--- config.mk ---
export PLATFORM = ihp-sg13g2
export DESIGN_NAME = ks10_ifetch_queue
export DESIGN_NICKNAME = d
export VERILOG_FILES = /design/src/rtl/ks10_ifq_pkg.sv /design/src/rtl/ks10_ifq_fifo.sv /design/src/rtl/ks10_ifetch_queue.sv
export SDC_FILE = /design/constraint.sdc
export NUM_CORES = 1
export LEC_CHECK = 0
export BUFFER_PORTS_ARGS = -buffer_cell sg13g2_buf_2
export CORE_UTILIZATION = 55
export CTS_CLUSTER_DIAMETER = 80
export DETAILED_ROUTE_END_ITERATION = 6
export PLACE_DENSITY = 0.77
export SYNTH_ARGS = -nofsm -noshare
export SYNTH_HDL_FRONTEND = slang
export SYNTH_SLANG_ARGS = --single-unit
--- constraint.sdc ---
create_clock -name clk -period 1.7 [get_ports clk]
set_clock_uncertainty 0.05 [all_clocks]
set_input_delay 0.255 -clock clk [delete_from_list [all_inputs] [get_ports clk]]
set_output_delay 0.255 -clock clk [all_outputs]
set_load 0.02 [all_outputs]
--- src/rtl/ks10_ifq_pkg.sv ---
// ks10_ifq_pkg: shared types and constants for the KS10 instruction prefetch queue.
//   IFQ_DEPTH   default queue depth (entries and reads in flight)
//   IFQ_AWIDTH  virtual address width (PDP-10 bits 18:35)
//   IFQ_PW      FIFO pointer width derived from IFQ_DEPTH
//   ifq_state_e fetch state (IDLE / RUN / HALT)
//   ifq_entry_t queued word: 36b data, 18b fetch PC, 1b nxm flag
package ks10_ifq_pkg;
    localparam int IFQ_DEPTH  = 4;
    localparam int IFQ_AWIDTH = 18;
    localparam int IFQ_DWIDTH = 36;
    localparam int IFQ_PW     = $clog2(IFQ_DEPTH);
    typedef enum logic [1:0] {
        IFQ_IDLE = 2'd0,
        IFQ_RUN  = 2'd1,
        IFQ_HALT = 2'd2
    } ifq_state_e;
    typedef struct packed {
        logic [IFQ_DWIDTH-1:0] data;
        logic [IFQ_AWIDTH-1:0] pc;
        logic                  nxm;
    } ifq_entry_t;
    localparam int IFQ_ENTRY_W = $bits(ifq_entry_t);
endpackage

--- src/rtl/ks10_ifq_fifo.sv ---
// ks10_ifq_fifo: synchronous FIFO with synchronous clear and registered-storage head.
//   clk, rst   clock, asynchronous active-high reset
//   clr        empties the FIFO (wins over push/pop)
//   push, din  write an entry
//   pop        discard the head entry
//   dout       head entry (storage read, no extra latency)
//   count      occupancy, 0..DEPTH
module ks10_ifq_fifo
    import ks10_ifq_pkg::*;
#(
    parameter int W     = 8,
    parameter int DEPTH = IFQ_DEPTH
) (
    input  logic                   clk,
    input  logic                   rst,
    input  logic                   clr,
    input  logic                   push,
    input  logic [W-1:0]           din,
    input  logic                   pop,
    output logic [W-1:0]           dout,
    output logic [$clog2(DEPTH):0] count
);
    localparam int PW = $clog2(DEPTH);
    logic [W-1:0]  mem [DEPTH];
    logic [PW-1:0] wp_q, wp_d, rp_q, rp_d;
    logic [PW:0]   cnt_q, cnt_d;

    always_comb begin
        wp_d  = clr ? '0 : wp_q + PW'(push);
        rp_d  = clr ? '0 : rp_q + PW'(pop);
        cnt_d = clr ? '0 : cnt_q + (PW+1)'(push) - (PW+1)'(pop);
    end

    always_ff @(posedge clk or posedge rst) begin
        if (rst) begin
            wp_q  <= '0;
            rp_q  <= '0;
            cnt_q <= '0;
        end else begin
            wp_q  <= wp_d;
            rp_q  <= rp_d;
            cnt_q <= cnt_d;
        end
    end

    always_ff @(posedge clk) begin
        if (push && !clr) mem[wp_q] <= din;
    end

    assign dout  = mem[rp_q];
    assign count = cnt_q;
endmodule

--- src/rtl/ks10_ifetch_queue.sv ---
// ks10_ifetch_queue: instruction prefetch queue feeding the IR/AC latch.
//   clk, rst               clock, asynchronous active-high reset
//   flush, newpc           redirect: drop queue and in-flight reads, restart at newpc
//   bus_req, bus_addr      sequential read request, address = fetch PC
//   bus_ack                request accepted this cycle
//   bus_vld, bus_data,     in-order read return; bus_nxm marks a non-existent
//   bus_nxm                  memory error for that return
//   ir_valid, ir_ready     head handshake; ir_valid & ir_ready pops
//   ir_data, ir_pc, ir_nxm head word, its fetch address and error flag
module ks10_ifetch_queue
    import ks10_ifq_pkg::*;
#(
    parameter int DEPTH = IFQ_DEPTH
) (
    input  logic                  clk,
    input  logic                  rst,
    input  logic                  flush,
    input  logic [IFQ_AWIDTH-1:0] newpc,
    output logic                  bus_req,
    output logic [IFQ_AWIDTH-1:0] bus_addr,
    input  logic                  bus_ack,
    input  logic                  bus_vld,
    input  logic [IFQ_DWIDTH-1:0] bus_data,
    input  logic                  bus_nxm,
    output logic                  ir_valid,
    input  logic                  ir_ready,
    output logic [IFQ_DWIDTH-1:0] ir_data,
    output logic [IFQ_AWIDTH-1:0] ir_pc,
    output logic                  ir_nxm
);
    localparam int CW = $clog2(DEPTH) + 1;

    ifq_state_e            state_q, state_d;
    logic [IFQ_AWIDTH-1:0] pc_q, pc_d, tag_head;
    logic [CW-1:0]         drop_q, drop_d, count, inflight;
    logic                  hold_q, hold_d;
    logic                  ack, stale, ret, pop;
    ifq_entry_t            wr_e, head;

    // Every accepted, not-yet-returned, non-stale read owns one tag, so the tag
    // FIFO occupancy is the in-flight count.
    ks10_ifq_fifo #(.W(IFQ_ENTRY_W), .DEPTH(DEPTH)) u_data (
        .clk(clk), .rst(rst), .clr(flush), .push(ret), .din(wr_e),
        .pop(pop), .dout(head), .count(count)
    );

    ks10_ifq_fifo #(.W(IFQ_AWIDTH), .DEPTH(DEPTH)) u_tag (
        .clk(clk), .rst(rst), .clr(flush), .push(ack & ~flush), .din(pc_q),
        .pop(ret), .dout(tag_head), .count(inflight)
    );

    always_ff @(posedge clk or posedge rst) begin
        if (rst) state_q <= IFQ_IDLE;
        else     state_q <= state_d;
    end

    always_comb begin
        state_d = flush                                        ? IFQ_RUN  :
                  (state_q == IFQ_RUN && ret && bus_nxm)       ? IFQ_HALT : state_q;
    end

    // Issue guard reserves a queue slot for every read in flight, so a return
    // can never find the data FIFO full.
    always_comb begin
        bus_req  = (state_q == IFQ_RUN) && !hold_q && ((count + inflight) < CW'(DEPTH));
        bus_addr = pc_q;
        ir_valid = count != '0;
        ir_data  = ir_valid ? head.data : '0;
        ir_pc    = ir_valid ? head.pc   : '0;
        ir_nxm   = ir_valid & head.nxm;
    end

    // A flush turns every outstanding read into a stale one: the ones already
    // stale, the tagged ones, plus a same-cycle ack, minus a same-cycle return.
    always_comb begin
        ack    = bus_req & bus_ack;
        stale  = bus_vld & (drop_q != '0);
        ret    = bus_vld & ~stale & ~flush;
        pop    = ir_valid & ir_ready & ~flush;
        wr_e   = '{data: bus_nxm ? '0 : bus_data, pc: tag_head, nxm: bus_nxm};
        pc_d   = flush ? newpc : ack ? pc_q + 1'b1 : pc_q;
        drop_d = flush ? drop_q + inflight + CW'(ack) - CW'(bus_vld) : drop_q - CW'(stale);
        hold_d = flush;
    end

    always_ff @(posedge clk or posedge rst) begin
        if (rst) begin
            pc_q   <= '0;
            drop_q <= '0;
            hold_q <= 1'b0;
        end else begin
            pc_q   <= pc_d;
            drop_q <= drop_d;
            hold_q <= hold_d;
        end
    end
endmodule
Word level (Yosys, flattened, before mapping). Memories as Yosys holds them, arrays and structs flattened. Cells that the tools add are included.

Reduce and logical (&&, ||, !) cells: 12. Bitwise operators: 10. Multiplexer cells: 18. Equality and inequality tests: 1. Add/subtract/negate cells: 14. Order comparisons: 1.

Operators with widths (count): $mux W36 (2); $mux W18 (3); $add A18 B1 Y18 const B (1); $mux W2 (6); $sub A3 B1 Y3 (4); $add A3 B1 Y3 (3); $mux W3 (3); $add A2 B1 Y2 (4); $and A1 B1 Y1 (8); $add A3 B3 Y3 (2); $logic_and A1 B1 Y1 (6); $reduce_bool A3 Y1 (2); $mux W1 (4); $reduce_bool A2 Y1 (2); $lt A3 B3 Y1 const B (1); $eq A2 B1 Y1 const B (1); $logic_not A1 Y1 (2); $not A1 Y1 (2).

Memories kept: 2. Logic and storage cells: 68. Register bits: 38. Output and inout bits: 75. Input port bits: 61. Memory bits (writable): 292.

Memory list: u_data.mem (words 4, width 55, read ports 1, clocked after Yosys merged registers in 0, write ports 1, line ks10_ifq_fifo.sv:24) `logic [W-1:0] mem [DEPTH];`; u_tag.mem (words 4, width 18, read ports 1, clocked after Yosys merged registers in 0, write ports 1, line ks10_ifq_fifo.sv:24).

Longest topological paths before layout. Gate-level depths: netlist of the first run.

Depth after elaboration: 9. Gate-level depth with buffers: 9. Gate-level depth less buffers: 6.

Hierarchy. A second synthesis of the first run with hierarchy kept.

Cell total of the unflattened synthesis: 1069. Area, all modules: 29189.9 µm².

By module, submodules not included: ks10_ifq_fifo (u_data) (area each 18969.5 µm², sequential area each 11120.5 µm², cells an instance 576, times used 1); ks10_ifq_fifo (u_tag) (area each 6657.0 µm², sequential area each 3870.1 µm², cells an instance 217, times used 1); ks10_ifetch_queue (area each 3563.4 µm², sequential area each 1175.7 µm², cells an instance 276, times used 1).

Worst setup path after synthesis of the first run. Ideal clock, no wire load.

Path kind: reg2reg. Start: register pc_q[1], in the netlist bus_addr[1]. End: register pc_q[17], in the netlist bus_addr[17]. Arrival time: 1247 ps. Period minus slack after synthesis: 1416 ps. Cell stages (with the launch flop): 10. Setup slack: 284 ps. Setup time: 119 ps. Path buffers: 3. Data required time: 1531 ps. Cells stage by stage: dfrbpq_1 > buf_8 > nand4_1 > nor4_1 > o21ai_1 > buf_4 > or2_1 > buf_4 > or4_1 > nand3_1.

Word-level cells in the longest chain between the ends: 3.

Ends and longest elaborated chain: start: declaration (line ks10_ifetch_queue.sv:34) `logic [IFQ_AWIDTH-1:0] pc_q, pc_d, tag_head;`; start signal: assignment (line ks10_ifetch_queue.sv:92) `pc_q <= pc_d;`; $add A18 B1 Y18 (line ks10_ifetch_queue.sv:81) `pc_d = flush ? newpc : ack ? pc_q + 1'b1 : pc_q;`; $mux W18 (2 in series) (line ks10_ifetch_queue.sv:81).

Every way passes these cells. The select of a mux whose other input is x is not followed. A chain may end at the register's enable or synchronous reset.

Worst setup path in the final report of the first run.
Start: register u_data.cnt_q[2], in the netlist u_data.count[2]. End: register drop_q[0].

Word-level cells in the longest chain between the ends: 7.

Ends and longest elaborated chain: start: declaration (line ks10_ifq_fifo.sv:26) `logic [PW:0] cnt_q, cnt_d;`; start signal: assignment (line ks10_ifq_fifo.sv:42) `cnt_q <= cnt_d;`; $add A3 B3 Y3 (line ks10_ifetch_queue.sv:65) `bus_req = (state_q == IFQ_RUN) && !hold_q && ((count + inflight) < CW'(DEPTH));`; $lt A3 B3 Y1 (line ks10_ifetch_queue.sv:65); $logic_and A1 B1 Y1 (line ks10_ifetch_queue.sv:65); $and A1 B1 Y1 (line ks10_ifetch_queue.sv:76) `ack = bus_req & bus_ack;`; $add A3 B1 Y3 (line ks10_ifetch_queue.sv:82) `drop_d = flush ? drop_q + inflight + CW'(ack) - CW'(bus_vld) : drop_q - CW'(stale);`; $sub A3 B1 Y3 (line ks10_ifetch_queue.sv:82); $mux W3 (line ks10_ifetch_queue.sv:82); named net drop_d[0] (line ks10_ifetch_queue.sv:35) `logic [CW-1:0] drop_q, drop_d, count, inflight;`; end signal: assignment (line ks10_ifetch_queue.sv:93) `drop_q <= drop_d;`; end: declaration (line ks10_ifetch_queue.sv:35).

The timed path passes the listed nets, and every way through them passes these cells.

==> results of run 1 <==
## what timing repair did
| item | CTS | global route |
|---|---|---|
| gates cloned | 0 | 0 |
| resized for setup | 5 | 17 |
| setup buffers | 2 | 3 |
| setup endpoints to repair | 38 | 93 |
| endpoints found under the hold margin | 0 | 1 |
| hold buffers | 0 | 1 |
| pin swaps | 1 | 2 |
## power by group
part	internal, mW	switching (mW)	total, mW
logic	2.43	1.75	4.18
clock network	4.55	2.28	6.83
registers	12.9	0.647	13.5
## stage by stage
stage          instance area (um2)  worst slack [ns]
2_1_floorplan                30980            0.2836
4_1_cts                      34780          0.002085
3_3_place_gp                 32310           0.09128
5_1_grt                      34880          0.001553
3_5_place_dp                 32310           0.01441
6_report                     34880           0.08651
## final timing paths
path	from	to	slack, ns	cells after the start
max	u_data.count[2]	drop_q[0]	0.09	9
min	newpc[3]	bus_addr[3]	0.05	3
max reg2reg	u_data.count[2]	drop_q[0]	0.09	9
min reg2reg	u_data.mem[3][42]	u_data.mem[3][42]	0.23	2
max in group asynchronous	rst	state_q[0]	0.94	4
min in group asynchronous	rst	bus_addr[7]	0.24	2
## placed cells by master, fill, tap and decap left out, types with 49 or more instances in the layout
cell	instances
mux4_1	73
and2_1	58
mux2_1	223
tiehi	292
buf_2	178
buf_1	97
dfrbpq_1	328
buf_16	49
o21ai_1	97
nand2_1	104
## final cells by class
| class | count | area, um2 | share of cell area |
|---|---|---|---|
| multi-input cells | 774 | 11260 | 0.3228 |
| flip-flops and latches | 330 | 16170 | 0.4635 |
| repair buffers | 302 | 2794 | 0.08010 |
| clock buffers | 58 | 2435 | 0.06980 |
| tie cells | 292 | 2119 | 0.06075 |
| inverters | 19 | 103.4 | 0.002965 |
## registers in the layout (all words and copies together) (netlist names), 3 cells and up
| name | count |
|---|---|
| u_tag.mem | 72 |
| drop_q | 3 |
| u_data.mem | 220 |
| bus_addr | 18 |
| u_data.count | 3 |
| u_tag.count | 3 |
## metal layers
metal / GRT usage / wire [um]
Metal5: 0 / 1
Metal2: 0.2219 / 26290
Metal3: 0.1466 / 21410
Metal4: 0.0003708 / 521
## worst max-delay path, cell delays in order, from the launching register on
cell      delay (ns)
dfrbpq_1        0.26
nand2b_1        0.09
a221oi_1        0.16
buf_2           0.13
o21ai_1         0.07
buf_2           0.13
buf_2           0.13
xnor2_1         0.16
a221oi_1        0.20
or2_1           0.12
## cell families after synthesis
kind of cell | synth area share
AO/OA/AOI/OAI | 0.03613
XOR/XNOR | 0.01609
buffers and inverters | 0.04983
flip-flops | 0.5599
multiplexers | 0.2365
other | 0.0002514
AND/OR/NAND/NOR | 0.1013
==> run_results.csv, run 1 <==
group,metric,value,unit
outcome,status,"finished clean",
floorplanning,die_x,264.1,um
worst_setup_path,cp.required,1.85,ns
cells_and_area,fin_util,0.6732,
power_and_ir_drop,power,24.56,mW
cts,cts_htree_levels,3,
logic_synthesis,yosysWarnings,1,
grt,grt_first_pass_wirelength,75630,um
floorplanning,start_util,0.5572,
logic_synthesis,synth_top_area_share,0.5599,
floorplanning,die_h,264.1,um
sta,period_needed,1.613,ns
sta,finalCritPeriodShare,0.9491,
cts,cts.path.max_buffers,3,
route,wl,48230,um
worst_setup_path,crit_path_max_fanout,8,
worst_setup_path,critPathCaptureType,"flip-flop",
route,viasPerCell,5.680,
grt,grtUsageTotal,0.09046,
cts,cts_tree,"done",
sta,finalSetupViolCount,0,
logic_synthesis,ys.flop_type,"dfrbpq_1",
floorplanning,taps,0,
logic_synthesis,synth_area_per_cell,23.28,um2
logic_synthesis,post-synth-top-count-cell,"dfrbpq_1",
worst_setup_path,crit_type,"reg -> reg",
sta,fin_hold_ws,0.05105,ns
floorplanning,dieArea,0.06976,mm2
cells_and_area,drive_gt1_frac,0.1521,
place,finalWeightedCongestion,0.5123,
sta,slew_violations,0,
cts,clk_root_buffer_cell,"buf_8",
grt,grt_max_degree,9,
floorplanning,rows,60,
logic_synthesis,ys_ff_latch,330,
logic_synthesis,syn-instance-count,1240,
logic_synthesis,synth_top_cell_by_area,"dfrbpq_1",
route,post_drt_wl_per_cell,27.17,um
cts,clock_latency,0.32,ns
sta,relSlewSlack,0.8932,
route,drt_iter0_markers,521,
cts,cts.sinks,330,
place,hpwl,36470,um
route,first_pass_iters,4,
sta,worst_pin_slew,0.2678,ns
power_and_ir_drop,power.density,703.9,mW/mm2
logic_synthesis,ys_seq_area_frac,0.5599,
sta,finalSetupTns,0,ns
worst_setup_path,cp_data_arrival_time,1.76,ns
power_and_ir_drop,p_leak,1311,nW
cells_and_area,antenna_cells,0,
place,port_buffers,135,
sta,fmax,0.6198,GHz
logic_synthesis,synth_area,0.02887,mm2
sta,rsz0062_at_grt,"false",
worst_setup_path,start_kind,"flip-flop",
cts,cts_buffers,51,
grt,grt_pass1_vias,11170,
cells_and_area,area_growth,20.82,%
route,final_antenna_net_count,0,
route,vias,10080,
cells_and_area,fin_cells,1775,
place,post-place-cells,1711,
logic_synthesis,synth.area.top_cells,"dfrbpq_1 (56%), mux2_1 (14%), mux4_1 (9.6%), o21ai_1 (3.0%), nand2_1 (2.6%)",
logic_synthesis,synth_cell_types,34,
cells_and_area,final_nets,1831,
floorplanning,ioPinCount,136,
logic_synthesis,synthTopCellsByCount,"dfrbpq_1 (330), mux2_1 (223), nand2_1 (104), o21ai_1 (97), mux4_1 (73)",
grt,grt-ovfl-total,0,
sta,finalHoldViolations,0,
run,cap_violations,0,
min_path,min_path_type,"in -> reg",
floorplanning,coreArea,0.05182,mm2
route,drc,0,
sta,drv_fanout,0,
power_and_ir_drop,vdd_ir_drop_max,0.008461,V
cells_and_area,nFillCells,2271,
cts,path_clk_slew,0.03,ns
grt,antenna_found_initial,0,
Power figures use the tool's default switching activity.
==> run 2, diff against run 1 <==
--- a/config.mk
+++ b/config.mk
@@ -12,4 +12,5 @@
 export PLACE_DENSITY = 0.77
 export SYNTH_ARGS = -nofsm -noshare
 export SYNTH_HDL_FRONTEND = slang
+export SYNTH_HIERARCHICAL = 1
 export SYNTH_SLANG_ARGS = --single-unit
==> run_results.csv, run 2 <==
group,metric,value,unit
floorplanning,ioPinCount,136,
cells_and_area,final_nets,1673,
sta,finalSetupViolCount,0,
route,viasPerCell,5.692,
power_and_ir_drop,p_int,18.67,mW
sta,relSlewSlack,0.8266,
worst_setup_path,worst-path-buf-inv,2,
route,wl,46170,um
place,placed_area,0.03214,mm2
cts,cts_htree_levels,3,
power_and_ir_drop,comb_power_share,0.159,
route,final_antenna_net_count,0,
logic_synthesis,synth_area_per_cell,27.31,um2
power_and_ir_drop,switching_share,0.1816,
grt,antenna_found_initial,0,
route,vias,9204,
cts,cts.path.max_buffers,3,
sta,finalCritPeriodShare,0.9730,
cts,cts_tree,"done",
cells_and_area,stdcell_area,0.03489,mm2
worst_setup_path,critPathCaptureType,"flip-flop",
sta,fmax,0.6045,GHz
floorplanning,dieArea,0.07042,mm2
cts,clk_root_buffer_cell,"buf_8",
logic_synthesis,synth_cell_types,32,
cells_and_area,layout_commonest_cell,"dfrbpq_1",
sta,slew_violations,0,
floorplanning,die_x,265.4,um
cells_and_area,area_growth,19.53,%
logic_synthesis,syn-instance-count,1069,
place,finalWeightedCongestion,0.5255,
route,drt_iter0_markers,288,
worst_setup_path,cp.required,1.85,ns
cts,cts.sinks,330,
place,hpwl,34170,um
sta,worst_pin_slew,0.4347,ns
floorplanning,coreArea,0.05215,mm2
worst_setup_path,rrSetupSlack,0.05,ns
power_and_ir_drop,power.density,654.0,mW/mm2
worst_setup_path,path_cells,"a22oi_1 -> o21ai_1 -> and3_2 -> nor2b_2 -> nand2b_2 -> nor3_2 -> buf_2 -> buf_8 -> mux2_2",
logic_synthesis,synth_top_cell_by_area,"dfrbpq_1",
logic_synthesis,post-synth-top-count-cell,"dfrbpq_1",
cells_and_area,drive_gt1_frac,0.2536,
cts,cts_buffers,51,
worst_setup_path,cp_data_arrival_time,1.80,ns
logic_synthesis,synth_area,0.02919,mm2
sta,finalSetupTns,0,ns
power_and_ir_drop,p_sw,4.144,mW
power_and_ir_drop,p_leak,1351,nW
cells_and_area,largest_reg_flops,220,
place,post-place-cells,1546,
sta,finalHoldViolations,0,
route,drc,0,
logic_synthesis,yosysWarnings,5,
logic_synthesis,synthTopCellsByCount,"dfrbpq_1 (330), mux2_1 (183), mux2_2 (117), nor2b_1 (104), mux4_1 (73)",
sta,period_needed,1.654,ns
worst_setup_path,critPathSlowestCell,"and3_2",
place,port_buffers,135,
logic_synthesis,synth.area.top_cells,"dfrbpq_1 (55%), mux2_1 (11%), mux4_1 (9.5%), mux2_2 (8.0%), buf_16 (4.0%)",
run,cap_violations,0,
logic_synthesis,synth_top_area_share,0.5538,
worst_setup_path,slowest_delay,0.22,ns
min_path,min_path_type,"in -> reg",
power_and_ir_drop,p_seq_frac,0.542,
route,post_drt_wl_per_cell,28.55,um
worst_setup_path,crit_path_max_fanout,8,
grt,grtUsageTotal,0.08560,
floorplanning,rows,60,
logic_synthesis,ys_ff_latch,330,
floorplanning,taps,0,
cts,cts_hold_buf,0,
worst_setup_path,crit_type,"reg -> reg",
grt,grt_max_degree,9,
route,first_pass_iters,4,
cells_and_area,antenna_cells,0,
sta,drv_fanout,0,
floorplanning,die_h,265.4,um
worst_setup_path,path_delay_family,"simple AND/OR/NAND/NOR gates",
logic_synthesis,ys_seq_area_frac,0.5538,
cts,clock_latency,0.32,ns
cts,path_clk_slew,0.03,ns
grt,grt_pass1_vias,10250,
cells_and_area,fin_cells,1617,
power_and_ir_drop,vdd_ir_drop_max,0.01474,V
outcome,status,"finished clean",
grt,grt-ovfl-total,0,
logic_synthesis,ys.flop_type,"dfrbpq_1",
grt,grt_first_pass_wirelength,71960,um
sta,rsz0062_at_grt,"true",
power_and_ir_drop,clkPwrFrac,0.299,
cells_and_area,regMostFlops,"u_data/mem",
floorplanning,start_util,0.5598,
cells_and_area,most-common-layout-cells,"dfrbpq_1 (323), tiehi (292), mux2_1 (183)",
worst_setup_path,start_kind,"flip-flop",
-- run 2: cell count changes after synthesis, sizes merged, moves of 12 or more --
cell | before | now
mux2 | 223 | 300
nand2 | 104 | 32
o21ai | 97 | 26
nor2b | 41 | 104
and2 | 58 | 6
buf | 116 | 72
nand2b | 46 | 4
xor2 | 5 | 18
nor4 | 13 | 1
-- run 2: metrics by stage --
stage	setup slack (ns)	util	hold WS [ns]	power [mW]
2_1_floorplan	0.01361	-	0.2323	15.04
3_3_place_gp	0.05575	0.6164	0.2437	15.88
3_5_place_dp	0.01508	0.6164	0.2500	15.98
4_1_cts	0.003340	0.6642	0.02660	22.84
5_1_grt	-0.04464	0.6691	0.01903	23.50
6_report	0.04582	0.6691	0.05153	22.82
-- run 2: power groups by stage --
stage	logic (mW)	clock network (mW)	registers [mW]
after floorplan	2.70	0	12.3
after global placement	3.46	0	12.4
after detailed placement	3.53	0	12.4
after CTS	3.59	6.88	12.4
after global routing	3.92	7.14	12.4
final	3.63	6.82	12.4
-- run 2: cell type report --
cell class	instances	area, um2
clock buffer	58	2435
timing repair buffer	272	2874
fill	2259	17250
multi-input combinational	649	11200
inverter	16	87.09
tie	292	2119
sequential	330	16180
-- run 2: metal layers --
layer / track usage / up-vias / wire length (um)
Metal5: 0 / - / 0
Metal1: - / 4984 / -
Metal2: 0.2086 / 4131 / 24920
Metal3: 0.1398 / 89 / 20740
Metal4: 0.0004886 / 0 / 506
-- run 2: cell families (layout without fill, tap and decap cells) --
| group | after synthesis | in the layout | share of synthesized area |
|---|---|---|---|
| other | 2 | 292 | 0.0004973 |
| muxes | 373 | 373 | 0.2890 |
| buffers and inverters | 88 | 346 | 0.06284 |
| and+or+nand+nor | 206 | 206 | 0.06458 |
| DFF | 330 | 330 | 0.5538 |
| xor gates and xnor gates | 37 | 37 | 0.01840 |
| AOI/OAI and AO/OA | 33 | 33 | 0.01081 |
-- run 2: final timing paths --
path | start | endpoint | depth (start not counted)
max | u_data/count[0] | u_tag/mem[0][0] | 9
min reg2reg | state_q[1] | state_q[1] | 2
min in group asynchronous | rst | u_tag/count[1] | 2
max reg2reg | u_data/count[0] | u_tag/mem[0][0] | 9
min | newpc[6] | bus_addr[6] | 3
max in group asynchronous | rst | drop_q[2] | 3
-- run 2: tightest hold or removal path: cells and delay by family --
family	cells	cell delay (ns)
compound gates	1	0.04
buf+inv	1	0.06
simple gates	1	0.03
-- run 2: what timing repair did --
| item | 4_1_cts | 5_1_grt |
|---|---|---|
| pin swaps | 1 | 9 |
| setup endpoints to repair | 49 | 135 |
| resized for setup | 9 | 33 |
| setup buffers | 2 | 12 |
| gates cloned | 0 | 0 |
